File: src/rtl/fp_pkg.sv
// Shared single-precision field widths, quiet-NaN constant and result-select codes
// used by the special-case detector and the downstream result selector.
package fp_pkg;

  localparam int EXP_W  = 8;
  localparam int MANT_W = 23;
  localparam logic [31:0] QNAN = 32'h7FC0_0000;

  typedef enum logic [2:0] {
    FLAG_NONE          = 3'b000,
    FLAG_NAN           = 3'b001,
    FLAG_COPY_A        = 3'b010,
    FLAG_COPY_B        = 3'b011,
    FLAG_FIN_MIN_INF   = 3'b100,
    FLAG_ZERO_MIN_ZERO = 3'b101,
    FLAG_ZERO_MIN_SOME = 3'b110,
    FLAG_SUB_SAME_VAL  = 3'b111
  } exc_flag_e;

endpackage

File: src/rtl/fp_classify.sv
// Combinational operand classifier working on the magnitude (exponent + mantissa).
// Denormals fall through as finite nonzero.
module fp_classify
  import fp_pkg::*;
(
  input  logic [EXP_W+MANT_W-1:0] magnitude_i,
  output logic                    isNan_o,
  output logic                    isInf_o,
  output logic                    isZero_o
);

  logic [EXP_W-1:0]  expField;
  logic [MANT_W-1:0] mantField;

  assign expField  = magnitude_i[EXP_W+MANT_W-1:MANT_W];
  assign mantField = magnitude_i[MANT_W-1:0];

  assign isNan_o  = (&expField) && (|mantField);
  assign isInf_o  = (&expField) && !(|mantField);
  assign isZero_o = !(|expField) && !(|mantField);

endmodule

File: src/rtl/fp_special_detect.sv
// Two-stage special-operand detector for FP add/sub: S1 captures operands, S2 holds
// the result-select code plus operand passthrough for the normal-path adder.
module fp_special_detect
  import fp_pkg::*;
#(
  parameter int WIDTH = 32
)
(
  input  logic             clk,
  input  logic             rst,
  input  logic             flush,
  input  logic             in_valid,
  output logic             in_ready,
  input  logic [WIDTH-1:0] a,
  input  logic [WIDTH-1:0] b,
  input  logic             op,
  output logic             out_valid,
  input  logic             out_ready,
  output logic [WIDTH-1:0] a_out,
  output logic [WIDTH-1:0] b_out,
  output logic             op_out,
  output logic [2:0]       exception_flag,
  output logic             sign_a,
  output logic             sign_b,
  output logic [WIDTH-2:0] copied_operand,
  output logic [15:0]      special_count
);

  logic             s1Valid_q;
  logic [WIDTH-1:0] s1A_q, s1B_q;
  logic             s1Op_q;

  logic             s2Valid_q;
  exc_flag_e        flag_q, flag_d;
  logic [WIDTH-2:0] copied_q, copied_d;
  logic             signA_q, signB_q;
  logic [WIDTH-1:0] aOut_q, bOut_q;
  logic             opOut_q;
  logic [15:0]      count_q;

  logic             s1Advance, accept, outFire;
  logic             aNan, aInf, aZero, bNan, bInf, bZero;
  logic [WIDTH-2:0] magA, magB;

  assign outFire   = s2Valid_q && out_ready;
  assign s1Advance = s1Valid_q && (!s2Valid_q || out_ready);
  assign in_ready  = !s1Valid_q || s1Advance;
  assign accept    = in_valid && in_ready;

  assign magA = s1A_q[WIDTH-2:0];
  assign magB = s1B_q[WIDTH-2:0];

  fp_classify uClassA (.magnitude_i(magA), .isNan_o(aNan), .isInf_o(aInf), .isZero_o(aZero));
  fp_classify uClassB (.magnitude_i(magB), .isNan_o(bNan), .isInf_o(bInf), .isZero_o(bZero));

  // First-match priority; infinities of opposite effective sign cancel to NaN.
  always_comb begin
    flag_d   = FLAG_NONE;
    copied_d = '0;
    if (aNan || bNan) begin
      flag_d = FLAG_NAN;
    end else if (aInf && bInf) begin
      if ((s1A_q[WIDTH-1] ^ s1B_q[WIDTH-1]) == s1Op_q) begin
        flag_d   = FLAG_COPY_A;
        copied_d = magA;
      end else begin
        flag_d = FLAG_NAN;
      end
    end else if (aInf) begin
      flag_d   = FLAG_COPY_A;
      copied_d = magA;
    end else if (bInf) begin
      if (s1Op_q) begin
        flag_d = FLAG_FIN_MIN_INF;
      end else begin
        flag_d   = FLAG_COPY_B;
        copied_d = magB;
      end
    end else if (aZero && bZero) begin
      flag_d = s1Op_q ? FLAG_COPY_A : FLAG_ZERO_MIN_ZERO;
    end else if (bZero) begin
      flag_d   = FLAG_COPY_A;
      copied_d = magA;
    end else if (aZero) begin
      flag_d   = s1Op_q ? FLAG_ZERO_MIN_SOME : FLAG_COPY_B;
      copied_d = magB;
    end else if (s1Op_q && (s1A_q == s1B_q)) begin
      flag_d = FLAG_SUB_SAME_VAL;
    end
  end

  always_ff @(posedge clk or posedge rst) begin
    if (rst) begin
      s1Valid_q <= 1'b0;
      s1A_q     <= '0;
      s1B_q     <= '0;
      s1Op_q    <= 1'b0;
    end else begin
      if (flush)          s1Valid_q <= 1'b0;
      else if (accept)    s1Valid_q <= 1'b1;
      else if (s1Advance) s1Valid_q <= 1'b0;
      if (accept && !flush) begin
        s1A_q  <= a;
        s1B_q  <= b;
        s1Op_q <= op;
      end
    end
  end

  always_ff @(posedge clk or posedge rst) begin
    if (rst) begin
      s2Valid_q <= 1'b0;
      flag_q    <= FLAG_NONE;
      copied_q  <= '0;
      signA_q   <= 1'b0;
      signB_q   <= 1'b0;
      aOut_q    <= '0;
      bOut_q    <= '0;
      opOut_q   <= 1'b0;
    end else begin
      if (flush)          s2Valid_q <= 1'b0;
      else if (s1Advance) s2Valid_q <= 1'b1;
      else if (outFire)   s2Valid_q <= 1'b0;
      if (s1Advance && !flush) begin
        flag_q   <= flag_d;
        copied_q <= copied_d;
        signA_q  <= s1A_q[WIDTH-1];
        signB_q  <= s1B_q[WIDTH-1];
        aOut_q   <= s1A_q;
        bOut_q   <= s1B_q;
        opOut_q  <= s1Op_q;
      end
    end
  end

  always_ff @(posedge clk or posedge rst) begin
    if (rst) begin
      count_q <= '0;
    end else if (outFire && !flush && (flag_q != FLAG_NONE) && (count_q != 16'hFFFF)) begin
      count_q <= count_q + 16'd1;
    end
  end

  assign out_valid      = s2Valid_q;
  assign exception_flag = flag_q;
  assign copied_operand = copied_q;
  assign sign_a         = signA_q;
  assign sign_b         = signB_q;
  assign a_out          = aOut_q;
  assign b_out          = bOut_q;
  assign op_out         = opOut_q;
  assign special_count  = count_q;

endmodule

File: config.mk
export PLATFORM = ihp-sg13g2
export DESIGN_NAME = fp_special_detect
export DESIGN_NICKNAME = d
export VERILOG_FILES = /design/src/rtl/fp_pkg.sv /design/src/rtl/fp_classify.sv /design/src/rtl/fp_special_detect.sv
export SDC_FILE = /design/constraint.sdc
export NUM_CORES = 1
export LEC_CHECK = 0
export BUFFER_PORTS_ARGS = -buffer_cell sg13g2_buf_2
export CORE_ASPECT_RATIO = 1.1
export CORE_MARGIN = 20
export CORE_UTILIZATION = 40
export CTS_CLUSTER_DIAMETER = 60
export CTS_CLUSTER_SIZE = 4
export DETAILED_ROUTE_END_ITERATION = 10
export PLACE_DENSITY = 0.69
export SYNTH_ARGS = -nofsm -noshare
export SYNTH_HDL_FRONTEND = slang
export SYNTH_SLANG_ARGS = --single-unit
File: constraint.sdc
create_clock -name clk -period 4.4 [get_ports clk]
set_clock_uncertainty 0.05 [all_clocks]
set_input_delay 0.22 -clock clk [delete_from_list [all_inputs] [get_ports clk]]
set_output_delay 0.22 -clock clk [all_outputs]
set_load 0.01 [all_outputs]
==> results of run 1 <==
-- kinds of logic after synthesis --
logic type	share of synthesized area (%)
flops	60.6
mux	16.3
buf+inv	4.16
compound gates	5.41
simple gates	9.21
xor+xnor	4.34
-- worst reg2reg max path: stages, from the launching register on --
cell	delay (ns)
dfrbpq_1	0.22
nor4_2	0.22
nand4_1	0.25
nor2_1	0.33
buf_1	0.23
buf_1	0.19
buf_1	0.21
a22oi_1	0.10
o21ai_1	0.12
-- where the power goes --
| part | internal [mW] | total (mW) | switching [mW] |
|---|---|---|---|
| Combinational | 0.325 | 0.557 | 0.231 |
| Sequential | 2.59 | 2.77 | 0.179 |
| Clock | 1.09 | 1.60 | 0.517 |
-- stage by stage --
stage,utilization [%],setup slack [ns],hold WS (ns),power (mW),cells
floorplan,-,0.832,0.223,3.05,650
global placement,45.7,2.44,0.223,3.30,847
detailed placement,45.7,2.39,0.230,3.31,847
CTS,53.0,2.37,0.0000648,4.96,972
global route,53.0,2.17,0.00461,5.10,972
finish,53.0,2.35,0.0104,4.93,972
-- timing repair --
action,in CTS,in global routing
resized for setup,0,0
hold endpoints to repair,66,0
hold buffers,66,0
-- how the worst max path moves through the flow --
| stage | cells past startpoint | slack (ns) | startpoint | end |
|---|---|---|---|---|
| CTS | 8 | 2.37 | s1A_q[15] | copied_operand[11] |
| detailed placement | 8 | 2.39 | s1A_q[11] | copied_operand[18] |
| global route | 8 | 2.17 | s1A_q[11] | copied_operand[11] |
| global placement | 8 | 2.44 | s1A_q[24] | copied_operand[21] |
| finish | 8 | 2.35 | s1A_q[11] | copied_operand[11] |
| floorplan | 1 | 0.83 | rst | a_out[0] |
-- state kept, by name (all words and copies together), names as in the netlist --
name,count
sign_b,1
s1Valid_q,1
copied_operand,31
out_valid,1
sign_a,1
s1Op_q,1
s1B_q,32
op_out,1
exception_flag,3
special_count,16
a_out,31
b_out,31
s1A_q,32
-- per-layer routing --
metal   wire length [um]  part of all wire (%)
Metal4              1000                   3.0
Metal2             17200                    51
Metal3             15800                    46
Metal5                 0                     0
-- synth_stat cells, types with 10 or more instances --
master and instances:
dfrbpq_1 182, inv_1 11, nand3_1 10, nor4_1 20, mux2_1 132, o21ai_1 36, a22oi_1 32, nand2b_1 12
nor2_1 10, buf_1 18, nand2_1 49, buf_2 38, xor2_1 36
-- cell type report --
type / count / area (um^2)
clock buffer: 49 / 1500
clock inverter: 10 / 54.4
fill: 1881 / 16800
inverter: 11 / 59.9
multi-input combinational: 397 / 5190
sequential: 182 / 8920
timing repair buffer: 323 / 3280
==> impl_results.md, run 1 <==
- Share of the cycle needed by the critical path after routing: 46.6%
- Max Clk Rate: 488 MHz
- Total global routing overflow: 0
- All-Layer GR Usage: 8.40%
- Busiest metal layer after global routing: Metal2
- Cell area after synthesis: 14,700 um^2
- Worst-skew pair later-pin latency: 0.38 ns
- Die X: 223 um
- Count of nets after finishing: 1,034
- Slowest cell on crit path: nor2_1
- Estimated wirelength of the detail-placed design: 26,100 um
- Per-cell routed wire length: 35.0 um
- Clock transition at the registers of the reported paths: 0.03 ns
- Initial core utilization: 41.0%
- Metal3 usage in global routing: 13.9%
- I/O Pins: 189
- Crit path arrival time: 2.24 ns
- Violations in the final reports: fanout limit
- Via count of the first global-routing pass: 6,511
- Net Count, Synth: 720
- Remaining DRCs: 0
- Hold violation count in the final report: 0
- Slew Limit Fails: 0
- Global-route wire length before repair: 50,100 um
- Number of input and output port buffers inserted: 188
- Type of the worst setup path: flop to flop
- Nature of the critical path endpoint: flop
- Most Frequent Cell on Critical Path: buf_1
- Top-area cell type share of the netlist area: 60.6%
- Result of the run: finished with violations
- Post-route design area: 19,000 um^2
- Setup-failing EPs final: 0
- Clock buffers created by TritonCTS: 49
- Detail Route Antenna Nets: 0
- Clock tree sinks: 182
- Initial drt markers: 300
- Static leakage: 1210 nW
- Post-DP Area: 16,400 um^2
- Metal4 usage in global routing: 0.113%
- Number of antenna violations at the first check in global routing: 0
- Yosys warns: 1
- Startpoint of the lowest-slack hold path: b[1]
- Actual slew at the worst max-slew pin: 0.532 ns
- Worst supply voltage drop on vdd: 2.10 mV
- DIE HEIGHT: 241 um
- Routing usage on Metal2: 20.1%
- Buffers plus inverters on the worst setup path: 3
- Launching point of the worst reg2reg path: s1A_q[11]
- Main flop type after synthesis: dfrbpq_1
- Well-tap cell count: 0
- Critical path's largest stage delay: 0.33 ns
- Mean number of vias per cell: 6.20
- Total of max-cap violations: 0
- Cell count of the worst hold path: 2
- Final Critical Period: 2.05 ns
- Cell family with most CP delay: simple AND/OR/NAND/NOR gates
- Number of H-tree branching levels: 5
- CP Data Required Time: 4.59 ns
- Power density over the cells: 259 nW/um^2
- Pin count of the biggest net entering global routing: 17
- Worst-case reg-to-reg path depth: 8
- Post-synthesis cell count: 650
- Worst hold path type: primary input to flop
- Maximum clock path buffer count: 3
- Setup repair after global routing missed its margin: false
- Cell type contributing the most total cell area after synthesis: dfrbpq_1
- First drt pass iteration count: 4
- Antenna diodes: 0
- Std-Cell Core Area: 35,900 um^2
- Most used cells in the layout excluding fill and tap cells: buf_2, dfrbpq_1, mux2_1, buf_1, dlygate4sd3_1
- Area growth from synthesis to layout: 29.2%
- Post-CTS setup buffer count: 0
- Reg-to-reg slack, setup: 2.35 ns
- Most common cell after layout, fill and taps aside: buf_2
- Max-fanout violation count: 1
- Final weighted congestion in routability-driven placement: 0.544
- Critical Path Fanout Max: 8
- Kind of start point of the critical path: flop
- Die area: 53,700 um^2
- Number of vias after detailed routing: 6,027
- Placement row count: 52
- Max-slew headroom at the worst pin: 78.8%
- Register area share after synthesis: 60.6%
- RR Endpoint: copied_operand[11]
- Area contributors post-synth: dfrbpq_1, mux2_1, xor2_1, nand2_1, a22oi_1
- Syn_area_per_cell: 22.6 um^2
- Clock root buffer: buf_8
- Series of cell instances along the critical path: nor4_2 -> nand4_1 -> nor2_1 -> buf_1 -> buf_1 -> buf_1 -> a22oi_1 -> o21ai_1
- Final Routed Wirelength: 34,000 um
- Sink of the worst hold path: s1B_q[1]
- Setup TNS after final layout: 0 ns
- Library cells used by synthesis: 33
- TritonCTS clock tree: built
- Flip-flop and latch count after synthesis: 182
- Fraction of final layout cells with drive strength greater than 1: 25.5%
Power figures use the tool's default switching activity.
==> run 2, diff against run 1 <==
==> constraint.sdc (replaced) <==
create_clock -name clk -period 2.1 [get_ports clk]
set_clock_uncertainty 0.05 [all_clocks]
set_input_delay 0.105 -clock clk [delete_from_list [all_inputs] [get_ports clk]]
set_output_delay 0.105 -clock clk [all_outputs]
set_load 0.01 [all_outputs]
==> run 2 against run 1 <==
The flow still finishes with violations (fanout limit); global-route usage decreased by 0.19 points; clock-buffer cell count unchanged; final cell count up 1.3%; setup slack worse by 2.0 ns; routed wire length decreased by 0.85%; clock power grew 110%; sequential share of layout area fell by 0.34 points; combinational power rose by 110%; total power rose by 110%; sequential power increased by 110%; largest power group unchanged.
==> impl_results.md, run 2 (synthesis results as in run 1) <==
- Number of input and output port buffers inserted: 188 (unchanged)
- Type of the worst setup path: flop to flop (unchanged)
- Fill cell total of the finished layout: 1,856 (was 1,881)
- Clock transition at the registers of the reported paths: 0.03 ns (about the same)
- Kind of start point of the critical path: flop (unchanged)
- Multi-input combinational cell area: 5190 um^2 (unchanged)
- Std-Cell Core Area: 35,900 um^2 (unchanged)
- Final weighted congestion in routability-driven placement: 0.541 (was 0.544)
- Power density over the cells: 538 nW/um^2 (was 259 nW/um^2)
- Sink of the worst hold path: special_count[0] (was s1B_q[1])
- Series of cell instances along the critical path: nor4_1 -> nand4_1 -> or2_1 -> nand2_1 -> nand2_2 -> buf_1 -> buf_1 -> o21ai_1 (was nor4_2 -> nand4_1 -> nor2_1 -> buf_1 -> buf_1 -> buf_1 -> a22oi_1 -> o21ai_1)
- Detail Route Antenna Nets: 0 (unchanged)
- RR Endpoint: copied_operand[17] (was copied_operand[11])
- Hold violation count in the final report: 0 (unchanged)
- Worst hold path type: primary input to flop (unchanged)
- I/O Pins: 189 (unchanged)
- Count of nets after finishing: 1,047 (was 1,034)
- Share of the cycle needed by the critical path after routing: 81.0% (was 46.6%)
- Clock tree sinks: 182 (unchanged)
- CP Data Required Time: 2.29 ns (was 4.59 ns)
- Global-route wire length before repair: 49,000 um (was 50,100 um)
- Number of vias after detailed routing: 5,937 (was 6,027)
- Critical path's largest stage delay: 0.25 ns (was 0.33 ns)
- DIE HEIGHT: 241 um (unchanged)
- Final Routed Wirelength: 33,700 um (was 34,000 um)
- Worst-skew pair later-pin latency: 0.37 ns (was 0.38 ns)
- Crit path arrival time: 1.89 ns (was 2.24 ns)
- Well-tap cell count: 0 (unchanged)
- Maximum clock path buffer count: 3 (unchanged)
- Actual slew at the worst max-slew pin: 0.301 ns (was 0.532 ns)
- Initial core utilization: 41.0% (unchanged)
- Setup repair after global routing missed its margin: false (unchanged)
- Most common cell after layout, fill and taps aside: buf_2 (unchanged)
- First drt pass iteration count: 4 (unchanged)
- Number of H-tree branching levels: 5 (unchanged)
- Largest registers: s1A_q x32, s1B_q x32 (unchanged)
- Worst-case reg-to-reg path depth: 8 (unchanged)
- Most used cells in the layout excluding fill and tap cells: buf_2, dfrbpq_1, mux2_1, buf_1, dlygate4sd3_1 (unchanged)
- Initial drt markers: 347 (was 300)
- Buffers plus inverters on the worst setup path: 2 (was 3)
- TritonCTS clock tree: built (unchanged)
- Critical Path Fanout Max: 8 (unchanged)
- Number of antenna violations at the first check in global routing: 0 (unchanged)
- Worst Setup Slack, final: 0.400 ns (was 2.35 ns)
- Total of max-cap violations: 0 (unchanged)
- Reg area: 8920 um^2 (unchanged)
- Cell count of the worst hold path: 5 (was 2)
- Remaining DRCs: 0 (unchanged)
- Total global routing overflow: 0 (unchanged)
- Launching point of the worst reg2reg path: s1A_q[0] (was s1A_q[11])
- Setup-failing EPs final: 0 (unchanged)
- Most Frequent Cell on Critical Path: buf_1 (unchanged)
- Worst hold slack after final layout: 0.0824 ns (was 0.0104 ns)
- Die area: 53,700 um^2 (unchanged)
- Mean number of vias per cell: 6.03 (was 6.20)
- All-Layer GR Usage: 8.21% (was 8.40%)
- Reg-to-reg slack, setup: 0.40 ns (was 2.35 ns)
- Worst slack at placement: 0.400 ns (was 2.39 ns)
- Slowest cell on crit path: dfrbpq_1 (was nor2_1)
- Max-slew headroom at the worst pin: 88.0% (was 78.8%)
- Via count of the first global-routing pass: 6,463 (was 6,511)
- Antenna diodes: 0 (unchanged)
- Slew Limit Fails: 0 (unchanged)
- Max Clk Rate: 588 MHz (was 488 MHz)
- Worst supply voltage drop on vdd: 8.96 mV (was 2.10 mV)
- Result of the run: finished with violations (unchanged)
- Nature of the critical path endpoint: flop (unchanged)
- Setup TNS after final layout: 0 ns (unchanged)
- Violations in the final reports: fanout limit (unchanged)
- Static leakage: 1210 nW (about the same)
- Estimated wirelength of the detail-placed design: 26,500 um (was 26,100 um)
- Pin count of the biggest net entering global routing: 17 (unchanged)
- Area growth from synthesis to layout: 30.1% (was 29.2%)
- Die X: 223 um (unchanged)
- Startpoint of the lowest-slack hold path: out_ready (was b[1])
- Cell family with most CP delay: simple AND/OR/NAND/NOR gates (unchanged)
- Max-fanout violation count: 1 (unchanged)
- Fraction of final layout cells with drive strength greater than 1: 25.6% (was 25.5%)
- Clock root buffer: buf_8 (unchanged)
- Per-cell routed wire length: 34.2 um (was 35.0 um)
- Final Critical Period: 1.70 ns (was 2.05 ns)
- Placement row count: 52 (unchanged)
- Post-CTS setup buffer count: 0 (unchanged)
- Final cell utilization of the core: 53.4% (was 53.0%)
- Clock buffers created by TritonCTS: 49 (unchanged)
[run 2: cell count changes in the layout (fill, tap and decap cells not counted)]
| cell | before | now |
|---|---|---|
| buf_1 | 69 | 75 |
| buf_2 | 188 | 191 |
| dlygate4sd3_1 | 66 | 70 |
| inv_1 | 21 | 20 |
| inv_2 | 0 | 1 |
[run 2: report_power, final]
group	internal (mW)	switching (mW)	total, mW
combinational	0.688	0.487	1.17
sequential	5.42	0.369	5.79
clock	2.27	1.07	3.34
[run 2: metrics by stage]
| step | std cells | area (um^2) | total power [mW] |
|---|---|---|---|
| CTS | 985 | 19100 | 10.4 |
| finish | 985 | 19100 | 10.3 |
| floorplan | 650 | 14700 | 6.35 |
| global route | 985 | 19100 | 10.6 |
| detailed placement | 856 | 16400 | 6.93 |
| global placement | 856 | 16400 | 6.92 |
[run 2: worst max path at each step]
stage / start / to / slack, ns / cells after the start
3_5_place_dp: s1B_q[11] / copied_operand[15] / 0.40 / 8
2_1_floorplan: rst / a_out[0] / 0.17 / 1
4_1_cts: s1A_q[0] / copied_operand[17] / 0.39 / 8
6_report: s1A_q[0] / copied_operand[17] / 0.40 / 8
5_1_grt: s1B_q[0] / copied_operand[11] / 0.24 / 8
3_3_place_gp: s1A_q[0] / copied_operand[16] / 0.41 / 8
[run 2: what timing repair did]
action | in CTS | in global routing
endpoints found under the setup margin | 0 | 0
resized for setup | 0 | 0
hold endpoints to repair | 68 | 0
hold buffers | 70 | 0
[run 2: layer usage]
layer   part of all wire [%]  routed length (um)  GRT usage [%]
Metal3                    46               15700           13.8
Metal4                   2.4                 818          0.267
Metal5                     0                   0              0
Metal2                    51               17200           19.3
[run 2: worst min-delay path, stage by stage]
cell	delay (ns)
buf_2	0.07
nand2_1	0.04
or3_1	0.11
a21oi_2	0.07
xor2_1	0.07
[run 2: area by class of cell]
class,instances,area share [%]
Clock inverter,10,0.284
Multi-Input combinational cell,397,27.1
Sequential cell,182,46.6
Timing Repair Buffer,336,17.9
Inverter,11,0.322
Clock buffer,49,7.86
==> run 3, diff against run 2 <==
==> constraint.sdc (replaced) <==
create_clock -name clk -period 1.6 [get_ports clk]
set_clock_uncertainty 0.05 [all_clocks]
set_input_delay 0.08 -clock clk [delete_from_list [all_inputs] [get_ports clk]]
set_output_delay 0.08 -clock clk [all_outputs]
set_load 0.01 [all_outputs]
==> run 3 against run 2 <==
Largest power group unchanged; critical endpoint is now copied_operand[5]; global-route usage up 0.41 points; register-to-register slack worse by 0.31 ns; fmax up 13%; the flow still finishes with violations (fanout limit); critical path depth unchanged; first-iteration DRC count down 18%; largest cell class unchanged; setup slack worse by 0.31 ns; via count up 5.4%.
==> impl_results.md, run 3 (synthesis results as in run 1) <==
- Max-slew headroom at the worst pin: 89.8% (was 88.0%)
- Largest registers: s1A_q x32, s1B_q x32 (unchanged)
- Global-route wire length before repair: 51,300 um (was 49,000 um)
- Clock buffers created by TritonCTS: 49 (unchanged)
- Fill cell total of the finished layout: 1,810 (was 1,856)
- CP Data Required Time: 1.78 ns (was 2.29 ns)
- TritonCTS clock tree: built (unchanged)
- Clock transition at the registers of the reported paths: 0.03 ns (about the same)
- Number of H-tree branching levels: 5 (unchanged)
- Detail Route Antenna Nets: 0 (unchanged)
- Remaining DRCs: 0 (unchanged)
- Via count of the first global-routing pass: 6,672 (was 6,463)
- Placement row count: 52 (unchanged)
- Number of input and output port buffers inserted: 188 (unchanged)
- Static leakage: 1170 nW (was 1210 nW)
- Slowest cell on crit path: and4_2 (was dfrbpq_1)
- Share of the cycle needed by the critical path after routing: 94.4% (was 81.0%)
- Final Routed Wirelength: 35,100 um (was 33,700 um)
- Final Critical Period: 1.51 ns (was 1.70 ns)
- Estimated wirelength of the detail-placed design: 27,300 um (was 26,500 um)
- Pin count of the biggest net entering global routing: 17 (unchanged)
- DIE HEIGHT: 241 um (unchanged)
- I/O Pins: 189 (unchanged)
- Initial core utilization: 41.0% (unchanged)
- Most Frequent Cell on Critical Path: buf_4 (was buf_1)
- Type of the worst setup path: flop to flop (unchanged)
- Initial drt markers: 284 (was 347)
- Setup TNS after final layout: 0 ns (unchanged)
- Std-Cell Core Area: 35,900 um^2 (unchanged)
- Slew Limit Fails: 0 (unchanged)
- Most used cells in the layout excluding fill and tap cells: buf_2, dfrbpq_1, mux2_1, buf_1, dlygate4sd3_1 (unchanged)
- Number of antenna violations at the first check in global routing: 0 (unchanged)
- Critical Path Fanout Max: 8 (unchanged)
- Well-tap cell count: 0 (unchanged)
- Final weighted congestion in routability-driven placement: 0.546 (was 0.541)
- Max-fanout violation count: 1 (unchanged)
- Setup repair after global routing missed its margin: true (was false)
- Worst Setup Slack, final: 0.0894 ns (was 0.400 ns)
- Antenna diodes: 0 (unchanged)
- Hold violation count in the final report: 0 (unchanged)
- Wl on Metal2: 18,400 um (was 17,200 um)
- Clock tree sinks: 182 (unchanged)
- Final cell utilization of the core: 55.4% (was 53.4%)
- Mean number of vias per cell: 5.97 (was 6.03)
- Metal4 WL post-DR: 1110 um (was 818 um)
- Setup-failing EPs final: 0 (unchanged)
- Series of cell instances along the critical path: nor3_1 -> and4_2 -> nand3_1 -> a21oi_2 -> nand2_2 -> buf_4 -> buf_4 -> o21ai_1 (was nor4_1 -> nand4_1 -> or2_1 -> nand2_1 -> nand2_2 -> buf_1 -> buf_1 -> o21ai_1)
- Count of nets after finishing: 1,110 (was 1,047)
- All-Layer GR Usage: 8.62% (was 8.21%)
- Die area: 53,700 um^2 (unchanged)
- Total global routing overflow: 0 (unchanged)
- Multi-input combinational cell area: 5310 um^2 (was 5190 um^2)
- Worst-skew pair later-pin latency: 0.37 ns (about the same)
- Fraction of final layout cells with drive strength greater than 1: 29.2% (was 25.6%)
- Reg-to-reg slack, setup: 0.09 ns (was 0.40 ns)
- Max Clk Rate: 662 MHz (was 588 MHz)
- Most common cell after layout, fill and taps aside: buf_2 (unchanged)
- Clock root buffer: buf_8 (unchanged)
- Worst hold path type: primary input to flop (unchanged)
- Total of max-cap violations: 0 (unchanged)
- Crit path arrival time: 1.69 ns (was 1.89 ns)
- Number of vias after detailed routing: 6,255 (was 5,937)
- Reg area: 8930 um^2 (was 8920 um^2)
- Result of the run: finished with violations (unchanged)
- Kind of start point of the critical path: flop (unchanged)
- Post-route design area: 19,900 um^2 (was 19,100 um^2)
- Per-cell routed wire length: 33.5 um (was 34.2 um)
- Worst supply voltage drop on vdd: 12.3 mV (was 8.96 mV)
- Critical path's largest stage delay: 0.26 ns (was 0.25 ns)
- First drt pass iteration count: 4 (unchanged)
- Post-DP Area: 16,900 um^2 (was 16,400 um^2)
- Nature of the critical path endpoint: flop (unchanged)
- Total chip power: 13.7 mW (was 10.3 mW)
- Power density over the cells: 690 nW/um^2 (was 538 nW/um^2)
- Violations in the final reports: fanout limit (unchanged)
- Die X: 223 um (unchanged)
- Launching point of the worst reg2reg path: s1B_q[14] (was s1A_q[0])
- Startpoint of the lowest-slack hold path: out_ready (unchanged)
- Worst slack at placement: -0.0637 ns (was 0.400 ns)
- Maximum clock path buffer count: 3 (unchanged)
- Area growth from synthesis to layout: 35.1% (was 30.1%)
- Length of routed Metal3 wiring: 15,700 um (about the same)
- Critical path origin: s1B_q[14] (was s1A_q[0])
- Actual slew at the worst max-slew pin: 0.257 ns (was 0.301 ns)
run 3: changes by cell type in the layout (fill, tap and decap cells not counted), sizes merged:
cell and change:
dlygate4sd3 -1, buf +64
run 3: final timing paths:
kind	to	cells past startpoint
setup / recovery	copied_operand[5]	8
hold / removal	special_count[0]	5
setup reg to reg	copied_operand[5]	8
hold reg to reg	copied_operand[22]	2
max in group asynchronous	a_out[23]	5
min in group asynchronous	a_out[22]	3
run 3: final cells by class:
type	count	area share, %
Sequential cell	182	44.9
Inverter	11	0.329
Clock inverter	10	0.274
Clock buffer	49	7.57
Timing Repair Buffer	399	20.2
Multi-Input combinational cell	397	26.7
run 3: where the power goes:
group / internal, mW / total, mW / switching (mW)
registers: 7.12 / 7.54 / 0.414
logic: 0.980 / 1.76 / 0.781
clock network: 2.98 / 4.41 / 1.43
run 3: routing by layer:
layer   global-route usage [%]  part of all wire (%)  vias up
Metal5                       0                     0        -
Metal3                    13.9                    45      147
Metal1                       -                     -     3230
Metal2                    20.9                    52     2878
Metal4                   0.396                   3.2        0
run 3: worst max-delay path, delay by kind of cell (launching register included):
family                 cells  cell delay [ns]
buffers and inverters      2             0.22
flip-flops                 1             0.21
AND/OR/NAND/NOR            4             0.65
AO/OA/AOI/OAI              2             0.23
run 3: timing repair:
action	in CTS	in global routing
hold buffers	69	0
pin swaps	0	15
resized for setup	4	28
gates cloned	0	0
setup buffers	0	12
hold endpoints to repair	67	0
setup endpoints to repair	23	32
run 3: stage by stage:
step                      hold slack, ns  cells
after floorplan                   0.0827    650
after global placement             0.184    908
after detailed placement           0.192    908
after CTS                        0.00293   1036
after global routing              0.0207   1048
final                             0.0282   1048
